--- src/rtl/uart_rx_frame.sv ---
`default_nettype none
// ============================================================================
// Module      : uart_rx_frame
// Description : RS485 receive path. Oversampled UART deserialiser
//               (start, 8 data LSB first, stop) that writes each good byte
//               into a frame buffer and closes the frame after a line-idle
//               gap, reporting length and status.
// Revision    : 1.0 - initial release
// ============================================================================
module uart_rx_frame #(
    parameter int OVS   = 4,    // clk cycles per bit time (even, >= 2)
    parameter int BYTES = 18,   // expected bytes per frame / buffer depth
    parameter int GAP   = 4     // idle bit times that terminate a frame
) (
    input  logic       clk,
    input  logic       reset,
    input  logic       rx,
    output logic       wr_en,
    output logic [4:0] wr_addr,
    output logic [7:0] wr_data,
    output logic       frame_done,
    output logic [4:0] frame_len,
    output logic       frame_ok,
    output logic       busy
);

    localparam int c_CW = (OVS > 1) ? $clog2(OVS) : 1;
    localparam int c_GW = $clog2(GAP * OVS + 1);

    localparam logic [c_CW-1:0] c_CNT_HALF = c_CW'(OVS / 2 - 1);
    localparam logic [c_CW-1:0] c_CNT_LAST = c_CW'(OVS - 1);
    localparam logic [c_GW-1:0] c_GAP_LAST = c_GW'(GAP * OVS - 1);
    // One extra bit so that a full buffer (idx == BYTES) is representable.
    localparam logic [5:0]      c_BYTES    = 6'(BYTES);

    typedef enum logic [1:0] {
        S_IDLE  = 2'd0,
        S_START = 2'd1,
        S_DATA  = 2'd2,
        S_STOP  = 2'd3
    } state_t;

    // Synchroniser
    logic            r_sync1;
    logic            r_sync2;
    logic            w_rx_s;

    // Registered state
    state_t          r_state;
    logic [c_CW-1:0] r_cnt;
    logic [2:0]      r_bit;
    logic [7:0]      r_shreg;
    logic [5:0]      r_idx;
    logic            r_err;
    logic            r_busy;
    logic [c_GW-1:0] r_gap;
    logic            r_wr_en;
    logic [4:0]      r_wr_addr;
    logic [7:0]      r_wr_data;
    logic            r_frame_done;
    logic [4:0]      r_frame_len;
    logic            r_frame_ok;

    // Next-state values
    state_t          w_state_nxt;
    logic [c_CW-1:0] w_cnt_nxt;
    logic [2:0]      w_bit_nxt;
    logic [7:0]      w_shreg_nxt;
    logic [5:0]      w_idx_nxt;
    logic            w_err_nxt;
    logic            w_busy_nxt;
    logic [c_GW-1:0] w_gap_nxt;
    logic            w_wr_en_nxt;
    logic [4:0]      w_wr_addr_nxt;
    logic [7:0]      w_wr_data_nxt;
    logic            w_frame_done_nxt;
    logic [4:0]      w_frame_len_nxt;
    logic            w_frame_ok_nxt;

    assign w_rx_s = r_sync2;

    // Two-stage synchroniser for the asynchronous line; idles high
    always_ff @(posedge clk) begin
        if (reset) begin
            r_sync1 <= 1'b1;
            r_sync2 <= 1'b1;
        end else begin
            r_sync1 <= rx;
            r_sync2 <= r_sync1;
        end
    end

    // Character FSM, byte write port and inter-frame gap timer (next state)
    always_comb begin
        w_state_nxt      = r_state;
        w_cnt_nxt        = r_cnt;
        w_bit_nxt        = r_bit;
        w_shreg_nxt      = r_shreg;
        w_idx_nxt        = r_idx;
        w_err_nxt        = r_err;
        w_busy_nxt       = r_busy;
        w_gap_nxt        = r_gap;
        w_wr_en_nxt      = 1'b0;
        w_wr_addr_nxt    = r_wr_addr;
        w_wr_data_nxt    = r_wr_data;
        w_frame_done_nxt = 1'b0;
        w_frame_len_nxt  = r_frame_len;
        w_frame_ok_nxt   = r_frame_ok;

        case (r_state)
            S_IDLE: begin
                if (!w_rx_s) begin
                    w_state_nxt = S_START;
                    w_cnt_nxt   = '0;
                end
            end

            S_START: begin
                // Half a bit in: still low means a real start bit.
                if (r_cnt == c_CNT_HALF) begin
                    if (!w_rx_s) begin
                        w_state_nxt = S_DATA;
                        w_cnt_nxt   = '0;
                        w_bit_nxt   = 3'd0;
                        w_busy_nxt  = 1'b1;
                    end else begin
                        w_state_nxt = S_IDLE;
                    end
                end else begin
                    w_cnt_nxt = r_cnt + 1'b1;
                end
            end

            S_DATA: begin
                if (r_cnt == c_CNT_LAST) begin
                    w_cnt_nxt          = '0;
                    w_shreg_nxt[r_bit] = w_rx_s;
                    w_bit_nxt          = r_bit + 3'd1;
                    if (r_bit == 3'd7) begin
                        w_state_nxt = S_STOP;
                    end
                end else begin
                    w_cnt_nxt = r_cnt + 1'b1;
                end
            end

            S_STOP: begin
                // Return to IDLE right after the stop sample so a
                // back-to-back start edge is seen on the very next cycle.
                if (r_cnt == c_CNT_LAST) begin
                    w_state_nxt = S_IDLE;
                    w_cnt_nxt   = '0;
                    if (w_rx_s && (r_idx < c_BYTES)) begin
                        w_wr_en_nxt   = 1'b1;
                        w_wr_addr_nxt = r_idx[4:0];
                        w_wr_data_nxt = r_shreg;
                        w_idx_nxt     = r_idx + 6'd1;
                    end else begin
                        // Framing error or buffer overflow: byte discarded.
                        w_err_nxt = 1'b1;
                    end
                end else begin
                    w_cnt_nxt = r_cnt + 1'b1;
                end
            end

            default: begin
                w_state_nxt = S_IDLE;
                w_cnt_nxt   = '0;
            end
        endcase

        // Gap timer: any low level restarts it; it only advances while a
        // frame is open and the receiver sits idle on a high line.
        if (!w_rx_s) begin
            w_gap_nxt = '0;
        end else if (r_busy && (r_state == S_IDLE)) begin
            if (r_gap == c_GAP_LAST) begin
                w_frame_done_nxt = 1'b1;
                w_frame_len_nxt  = r_idx[4:0];
                w_frame_ok_nxt   = (r_idx == c_BYTES) && !r_err;
                w_idx_nxt        = '0;
                w_err_nxt        = 1'b0;
                w_busy_nxt       = 1'b0;
                w_gap_nxt        = '0;
            end else begin
                w_gap_nxt = r_gap + 1'b1;
            end
        end
    end

    // State and output registers
    always_ff @(posedge clk) begin
        if (reset) begin
            r_state      <= S_IDLE;
            r_cnt        <= '0;
            r_bit        <= 3'd0;
            r_shreg      <= 8'd0;
            r_idx        <= 6'd0;
            r_err        <= 1'b0;
            r_busy       <= 1'b0;
            r_gap        <= '0;
            r_wr_en      <= 1'b0;
            r_wr_addr    <= 5'd0;
            r_wr_data    <= 8'd0;
            r_frame_done <= 1'b0;
            r_frame_len  <= 5'd0;
            r_frame_ok   <= 1'b0;
        end else begin
            r_state      <= w_state_nxt;
            r_cnt        <= w_cnt_nxt;
            r_bit        <= w_bit_nxt;
            r_shreg      <= w_shreg_nxt;
            r_idx        <= w_idx_nxt;
            r_err        <= w_err_nxt;
            r_busy       <= w_busy_nxt;
            r_gap        <= w_gap_nxt;
            r_wr_en      <= w_wr_en_nxt;
            r_wr_addr    <= w_wr_addr_nxt;
            r_wr_data    <= w_wr_data_nxt;
            r_frame_done <= w_frame_done_nxt;
            r_frame_len  <= w_frame_len_nxt;
            r_frame_ok   <= w_frame_ok_nxt;
        end
    end

    assign wr_en      = r_wr_en;
    assign wr_addr    = r_wr_addr;
    assign wr_data    = r_wr_data;
    assign frame_done = r_frame_done;
    assign frame_len  = r_frame_len;
    assign frame_ok   = r_frame_ok;
    assign busy       = r_busy;

endmodule
`default_nettype wire
--- config.mk ---
export PLATFORM = asap7
export DESIGN_NAME = uart_rx_frame
export DESIGN_NICKNAME = d
export VERILOG_FILES = /design/src/rtl/uart_rx_frame.sv
export SDC_FILE = /design/constraint.sdc
export NUM_CORES = 1
export LEC_CHECK = 0
export ABC_AREA = 0
export BUFFER_PORTS_ARGS = -buffer_cell BUFx2_ASAP7_75t_R
export CAP_MARGIN = 25
export CORE_AREA = 2.5 2.5 10.6 10.8
export CORNER = TC
export CTS_CLUSTER_DIAMETER = 30
export DETAILED_ROUTE_END_ITERATION = 10
export DIE_AREA = 0 0 13.1 13.3
export PLACE_DENSITY = 0.76
export SYNTH_ARGS = -nofsm -noshare
export SYNTH_HDL_FRONTEND = slang
export SYNTH_SLANG_ARGS = --single-unit
--- constraint.sdc ---
# times in ps, capacitances in fF
create_clock -name clk -period 220 [get_ports clk]
set_input_delay 44 -clock clk [delete_from_list [all_inputs] [get_ports clk]]
set_output_delay 44 -clock clk [all_outputs]
set_load 5 [all_outputs]
# --- Word level (Yosys, flattened, before mapping) ---
# Index checks and enable logic that the tools add are counted.
op_classes:
  reduce_logical: 16
  order_cmp: 3
  bitwise: 4
  n_eq_ne: 14
  add_sub_neg: 4
  muxes: 39
ops:
  columns: ["cell", "count"]
  rows:
  - ["6-bit 2-to-1 mux", 6]
  - ["2-bit 2-to-1 mux", 9]
  - ["1-bit 2-to-1 mux", 15]
  - ["2-bit inequality test, second input constant", 6]
  - ["3-bit 2-to-1 mux", 3]
  - ["8-bit bitwise mux", 1]
  - ["2-bit case mux with 4 select lines", 1]
  - ["6-bit by 1-bit adder with 6-bit output, second input constant", 1]
  - ["2-bit == test, second input constant", 3]
  - ["6-bit by 5-bit == test with 1-bit output, second input constant", 1]
  - ["6-bit by 5-bit < comparator with 1-bit output, second input constant", 1]
  - ["2-bit case mux with 3 select lines", 1]
  - ["3-bit case mux with 2 select lines", 1]
  - ["3-bit AND reduction", 2]
  - ["3-bit OR reduction", 2]
  - ["5-bit by 1-bit adder with 5-bit output, second input constant", 1]
  - ["5-bit by 4-bit == test with 1-bit output, second input constant", 1]
  - ["5-bit 2-to-1 mux", 1]
  - ["5-bit AND reduction", 1]
  - ["2-bit by 1-bit == test with 1-bit output, second input constant", 2]
  - ["1-bit logical AND", 4]
  - ["3-bit by 4-bit < comparator with 1-bit output, second input constant", 1]
  - ["1-bit NOT", 4]
  - ["4-bit AND reduction", 1]
  - ["10 further kinds", 11]
totals:
  out_inout_bits: 22
  ff_bits: 51
  inputBits: 3
  wordCells: 96

# --- Longest topological paths before layout ---
# Gate-level depths: netlist (run 1).
depth:
  ltp_word: 8
  ltp_mapped: 6
  mapped_depth_nobuf: 4

# --- Worst setup path before layout (run 1) ---
# OpenSTA, ideal clock, no wires.
synth_path:
  path_kind: "reg2reg"
  start: "register r_idx[3]"
  end: "register r_idx[1]"
  path_stages_with_launch: 7
  t_required_ps: 199.9
  slack_ps: -26.3
  t_arrival_ps: 226.2
  synth_period_minus_slack_ps: 246.3
  setup_ps: 20.1
  path_buffers: 2
  path_cell_list: "DFFHQNx1 -> AND3x1 -> OA211x2 -> BUFx3 -> NAND2x1 -> BUFx2 -> OA211x2"
synth_via:
  elab_chain_cells: 8
synth_lines:
  columns: ["item", "line", "rtl"]
  rows:
  - ["start: declaration", "53", "logic [5:0] r_idx;"]
  - ["start signal: assignment", "214", "r_idx <= w_idx_nxt;"]
  - ["6-bit by 5-bit < comparator with 1-bit output *", "153", "if (w_rx_s && (r_idx < c_BYTES)) begin"]
  - ["1-bit logical AND *", "153", null]
  - ["6-bit 2-to-1 mux *", "153", null]
  - ["6-bit 2-to-1 mux *", "150", "if (r_cnt == c_CNT_LAST) begin"]
  - ["6-bit 2-to-1 mux *", "110", "case (r_state)"]
  - ["6-bit 2-to-1 mux", "178", "if (r_gap == c_GAP_LAST) begin"]
  - ["6-bit 2-to-1 mux", "177", "end else if (r_busy && (r_state == S_IDLE)) begin"]
  - ["6-bit 2-to-1 mux *", "175", "if (!w_rx_s) begin"]
# Every way passes the cells marked *; elsewhere a longest branch is shown, timed or not.
# A chain may end at the register's enable or synchronous reset.

# --- Final worst setup path (run 1) ---
layout_path:
  start: "register r_state[0]"
  end: "register r_shreg[6]"
layout_via:
  elab_chain_cells: 2
layout_lines:
  columns: ["item", "line", "rtl"]
  rows:
  - ["start: declaration", "49", "state_t r_state;"]
  - ["start signal: assignment", "210", "r_state <= w_state_nxt;"]
  - ["2-bit == test", "110", null]
  - ["2-bit AND reduction (no line)", null, null]
  - ["end signal: assignment", "213", "r_shreg <= w_shreg_nxt;"]
  - ["end: declaration", "52", "logic [7:0] r_shreg;"]
# No other way between the ends.

==> results.cfg, run 1 <==
[outcome]
outcome = finished with violations
violations = setup timing

[timing]
rsz0062_at_grt = yes
worst_pin_slew_ps = 64.51
fin_crit_sh = 1.067
clock.fmax_mhz = 4259
final.setup.tns_ps = -175.1
period_needed_ps = 234.8
skew_ps = 6.415
slew_violations = 0
hold_ws_ps = 16.77
worst_slack_ps = -14.81
setup_violations = 30
final_hold_viol_count = 0
relSlewSlack = 0.7984

[floorplanning]
initial_core_util = 0.5197
die_w_um = 13.10
fp.dieH_um = 13.30
rows = 30
core_um2 = 65.17
ios = 25
dieArea_um2 = 174.2

[cells_and_area]
final_cells = 393
seqCellArea_um2 = 14.87
multiInputGateArea_um2 = 15.72
mostFrequentLayoutCell = DFFHQNx1
n_fill_cell = 336
layout_common_cells = DFFHQNx1 (51), INVx1 (46), BUFx3 (42), BUFx2 (30), AO21x1 (23)
drive_gt1_frac = 0.4084
antennaDiodeCount = 0
synthToLayoutAreaGrowth_pct = 27.42
fin_nets = 335

[run]
maxCapViolations = 0

[power]
intPower_mw = 0.3760
seq_power_share = 0.569
switchingPower_mw = 0.1054
swShare = 0.2190
peakVddDrop_v = 0.003457
leakage_nw = 47.72
combPwrFrac = 0.056
p_total_mw = 0.4814
p_clk_frac = 0.375
power_density_mw_per_mm2 = 11160

[place]
port_buffers = 24
pre_cts_slack_ps = -12.97
place_hpwl_um = 469.5
dpl.cell_count = 373
routabilityCongestion = 0.5634

[global_route]
grt_overflow = 0
grt_max_degree = 22
grt_pass1_wl_mm = 1.065
grt_pass1_vias = 2313
grt_usage = 0.04531

[drt]
drt-m2-wl_um = 255
first_pass_iters = 3
routedWlPerCell_um = 1.651
drtIter0Drc = 41
wl_m3_um = 328
drc = 0
finalWirelength_um = 649
wl_m4_um = 46
ant_nets = 0
avgViaCountPerCell = 6.405
routed-via-count = 2517

[logic_synthesis]
ys_seq_area_frac = 0.4391
syn-num-nets = 265
netlist_area_um2 = 33.87
avgSynthCellArea_um2 = 0.1293
synth_cells = 262
ys_types = 29
synth-seq-cells = 51
yosysWarnings = 1

[clocking]
cts-root-buf = BUFx2
ctsLongestPathBuffers = 2
cts_max_level = 2
cts_buffers = 5
cts.clk_slew.worst_paths_ps = 48
cts_tree = built
clk_latency_ps = 59
clock_sinks = 51

[worst_hold_path]
hp-class = primary input to flop
holdPathStages = 3

[worst_setup_path]
crit_required_ps = 285
cp.arrival_ps = 300
cp-end-kind = flop
cp_max_fo = 5
worstSetupPathType = flop to flop
start_kind = flop
reg2reg_depth = 5
rrSetupSlack_ps = -15
==> registers in the layout, indices dropped and copies added (netlist names), 3 cells and up <==
register and count:
r_shreg 8, wr_data 8, r_idx 6, frame_len 5
r_gap 5, wr_addr 5, r_bit 3
==> routing by layer <==
layer / vias up / track usage / share of wire
M7: - / 0 / 0
M5: 0 / 0.01515 / 0.029
M3: 114 / 0.09176 / 0.51
M1: 1028 / - / -
M4: 20 / 0.009537 / 0.071
M6: 0 / 0 / 0
M2: 1355 / 0.1022 / 0.39
==> power by group through the flow <==
stage          Clock (mW)  Sequential, mW  Combinational (mW)
2_1_floorplan           0           0.286              0.0178
3_3_place_gp            0           0.287              0.0246
3_5_place_dp            0           0.287              0.0247
4_1_cts             0.180           0.274              0.0258
5_1_grt             0.188           0.274              0.0284
6_report            0.180           0.274              0.0272
==> worst max-delay path: stages, from the launching register on <==
cell and delay (ps):
DFFHQNx1 72, BUFx3 30, INVx2 10, OR5x1 53, OR4x1 39, OA211x2 35
==> logic make-up (layout without fill, tap and decap cells) <==
logic type | after synthesis | count (layout) | share of synthesized area
AND/OR/NAND/NOR | 73 | 73 | 0.2079
AO/OA/AOI/OAI | 68 | 68 | 0.2320
flip-flops | 51 | 51 | 0.4391
XOR/XNOR | 3 | 3 | 0.01421
buffers and inverters | 67 | 138 | 0.1068
==> final cells by class <==
type                    instances  share of cell area
multi-input cells             144              0.3642
flip-flops and latches         51              0.3446
inverters                      50             0.05270
repair buffers                 80              0.1730
well taps                      60             0.04054
clock buffers                   8             0.02500
==> cells in the mapped netlist <==
master / n / area (um2)
OR2x2: 6 / 0.5249
OAI21x1: 5 / 0.5832
BUFx2: 9 / 0.6561
AND3x1: 13 / 1.137
NOR2x2: 1 / 0.1458
AND5x1: 1 / 0.1166
OR5x1: 2 / 0.2333
AO21x1: 23 / 2.012
OR3x1: 8 / 0.6998
AND3x2: 1 / 0.1021
INVx1: 49 / 2.143
NAND3x1: 3 / 0.4811
AND2x2: 3 / 0.2624
BUFx3: 7 / 0.6124
AO31x2: 2 / 0.4666
AOI21x1: 6 / 0.6998
AOI211x1: 4 / 0.6998
BUFx6f: 1 / 0.1458
OR4x1: 13 / 1.327
INVx2: 1 / 0.05832
AND4x1: 6 / 0.6124
XNOR2x2: 2 / 0.3208
OA21x2: 3 / 0.3062
XOR2x2: 1 / 0.1604
OAI22x1: 6 / 0.8748
NOR2x1: 7 / 0.6124
NAND2x1: 9 / 0.7873
DFFHQNx1: 51 / 14.87
OA211x2: 19 / 2.216
==> through the flow <==
| step | utilization | cell area (um2) |
|---|---|---|
| 2_1_floorplan | - | 34.38 |
| 3_3_place_gp | 0.6188 | 40.33 |
| 3_5_place_dp | 0.6188 | 40.33 |
| 4_1_cts | 0.6474 | 42.19 |
| 5_1_grt | 0.6622 | 43.16 |
| 6_report | 0.6622 | 43.16 |
==> worst paths after layout <==
| check | from | endpoint |
|---|---|---|
| min reg2reg | r_sync1 | r_sync2 |
| max | r_state[0] | r_shreg[6] |
| min | rx | r_sync1 |
| max reg2reg | r_state[0] | r_shreg[6] |
==> timing repair <==
item,CTS,global route
endpoints found under the hold margin,1,0
setup endpoints to repair,26,40
resized for setup,9,9
setup buffers,6,5
cloned,0,1
hold buffers,1,0
pin swaps,20,12
Power figures use the tool's default switching activity.
==> run 2, diff against run 1 <==
--- a/config.mk
+++ b/config.mk
@@ -8,12 +8,14 @@
 export ABC_AREA = 0
 export BUFFER_PORTS_ARGS = -buffer_cell BUFx2_ASAP7_75t_R
 export CAP_MARGIN = 25
-export CORE_AREA = 2.5 2.5 10.6 10.8
+export CELL_PAD_IN_SITES_DETAIL_PLACEMENT = 1
+export CELL_PAD_IN_SITES_GLOBAL_PLACEMENT = 1
+export CORE_AREA = 2.5 2.5 11.6 11.8
 export CORNER = TC
 export CTS_CLUSTER_DIAMETER = 30
 export DETAILED_ROUTE_END_ITERATION = 10
-export DIE_AREA = 0 0 13.1 13.3
-export PLACE_DENSITY = 0.76
+export DIE_AREA = 0 0 14.1 14.3
+export PLACE_DENSITY = 0.88
 export SYNTH_ARGS = -nofsm -noshare
 export SYNTH_HDL_FRONTEND = slang
 export SYNTH_SLANG_ARGS = --single-unit
==> run 2 against run 1 <==
Effect of this change:
- the run still ends with setup timing unresolved
- worst setup slack got worse by 6.5 ps
- wire length increased by 18%
- worst hold slack improved by 1.7 ps
- sequential cell count unchanged
- via count increased by 2.6%
- largest cell class unchanged
==> results.cfg, run 2 (synthesis results as in run 1) <==
[outcome]
outcome = finished with violations
violations = setup timing

[worst_setup_path]
start_kind = flop
cp_max_fo = 5
worstSetupPathType = flop to flop
cp.arrival_ps = 299
cp-end-kind = flop
rrSetupSlack_ps = -21
crit_required_ps = 277

[timing]
rsz0062_at_grt = yes
clock.fmax_mhz = 4143
worst_pin_slew_ps = 58.86
slew_violations = 0
worst_slack_ps = -21.34
final_hold_viol_count = 0
fin_crit_sh = 1.097
setup_violations = 36
period_needed_ps = 241.3
skew_ps = 5.469
relSlewSlack = 0.8161

[place]
routabilityCongestion = 0.5738
dpl.cell_count = 378
place_hpwl_um = 554.6
port_buffers = 24

[power]
leakage_nw = 48.29
peakVddDrop_v = 0.002403
intPower_mw = 0.3189
seq_power_share = 0.651
switchingPower_mw = 0.1014
combPwrFrac = 0.080
p_clk_frac = 0.268
power_density_mw_per_mm2 = 9630
p_total_mw = 0.4204
swShare = 0.2412

[clocking]
cts-root-buf = BUFx2
ctsLongestPathBuffers = 2
clk_latency_ps = 57
cts_max_level = 2
cts.clk_slew.worst_paths_ps = 42
cts_buffers = 5
cts_tree = built
clock_sinks = 51

[drt]
ant_nets = 0
drc = 0
routed-via-count = 2583
drtIter0Drc = 37
avgViaCountPerCell = 6.394
first_pass_iters = 4
routedWlPerCell_um = 1.901
finalWirelength_um = 768

[cells_and_area]
antennaDiodeCount = 0
mostFrequentLayoutCell = DFFHQNx1
synthToLayoutAreaGrowth_pct = 28.89
final_core_util = 0.5433
n_fill_cell = 574
drive_gt1_frac = 0.4172
fin_nets = 341
layout_common_cells = DFFHQNx1 (51), INVx1 (46), BUFx3 (43), BUFx2 (30), AO21x1 (23)
final_cells = 404

[floorplanning]
die_w_um = 14.10
rows = 33
core_um2 = 80.35
ios = 25
initial_core_util = 0.4215
fp.dieH_um = 14.30
dieArea_um2 = 201.6

[global_route]
grt_max_degree = 19
grt_usage = 0.04594
grt_overflow = 0
grt_pass1_wl_mm = 1.230
grt_pass1_vias = 2526

[worst_hold_path]
hp-class = primary input to flop

[run]
maxCapViolations = 0
-- run 2: changes by cell type in the layout (fill, tap and decap cells not counted), sizes merged --
cell	previous run	this run
NAND2	9	10
BUF	88	91
INV	50	51
-- run 2: layer usage --
| metal | up-vias | routed length (um) | GRT usage |
|---|---|---|---|
| M4 | 14 | 38 | 0.009895 |
| M5 | 0 | 16 | 0.01292 |
| M3 | 97 | 412 | 0.1009 |
| M6 | 0 | 0 | 0 |
| M2 | 1433 | 300 | 0.09574 |
| M7 | - | 0 | 0 |
| M1 | 1039 | - | - |
-- run 2: worst paths after layout --
check	from	endpoint	cells past startpoint
worst max register to register	r_cnt[1]	r_shreg[6]	4
worst max-delay path	r_cnt[1]	r_shreg[6]	4
worst min-delay path	rx	r_sync1	3
worst min register to register	r_sync1	r_sync2	1
-- run 2: layout make-up --
class	instances	area, um2	share of cell area
flip-flops and latches	51	14.87	0.3407
well taps	66	1.925	0.04409
repair buffers	85	8.136	0.1864
inverters	50	2.274	0.05210
multi-input cells	145	15.94	0.3651
clock buffers	6	0.4374	0.01002
clock inverters	1	0.07290	0.001670
-- run 2: power by group through the flow --
| stage | sequential [mW] | clock, mW | combinational, mW |
|---|---|---|---|
| finish | 0.274 | 0.113 | 0.0338 |
| global route | 0.274 | 0.123 | 0.0350 |
| CTS | 0.274 | 0.115 | 0.0313 |
| detailed placement | 0.287 | 0 | 0.0267 |
| global placement | 0.287 | 0 | 0.0263 |
| floorplan | 0.286 | 0 | 0.0178 |
-- run 2: what timing repair did --
action	4_1_cts	5_1_grt
endpoints found under the hold margin	1	0
pin swaps	20	18
endpoints found under the setup margin	37	43
setup buffers	12	5
resized for setup	11	6
hold buffers	1	0
gates cloned	1	0
-- run 2: through the flow --
step                instance area [um2]  setup TNS [ps]  setup WS (ps)  hold slack [ps]
global placement                  40.59          -66.08         -12.28            48.88
detailed placement                40.59          -145.4         -19.40            49.30
global route                      43.65          -692.0         -26.49            13.91
CTS                               42.91          -429.2         -19.93            16.91
floorplan                         34.38          -218.8         -19.75            45.68
finish                            43.65          -465.9         -21.34            18.49
-- run 2: critical path: stages (launching register included) --
cell and delay (ps):
DFFHQNx1 73, BUFx3 33, OR5x1 60, OR4x1 40, OA211x2 36
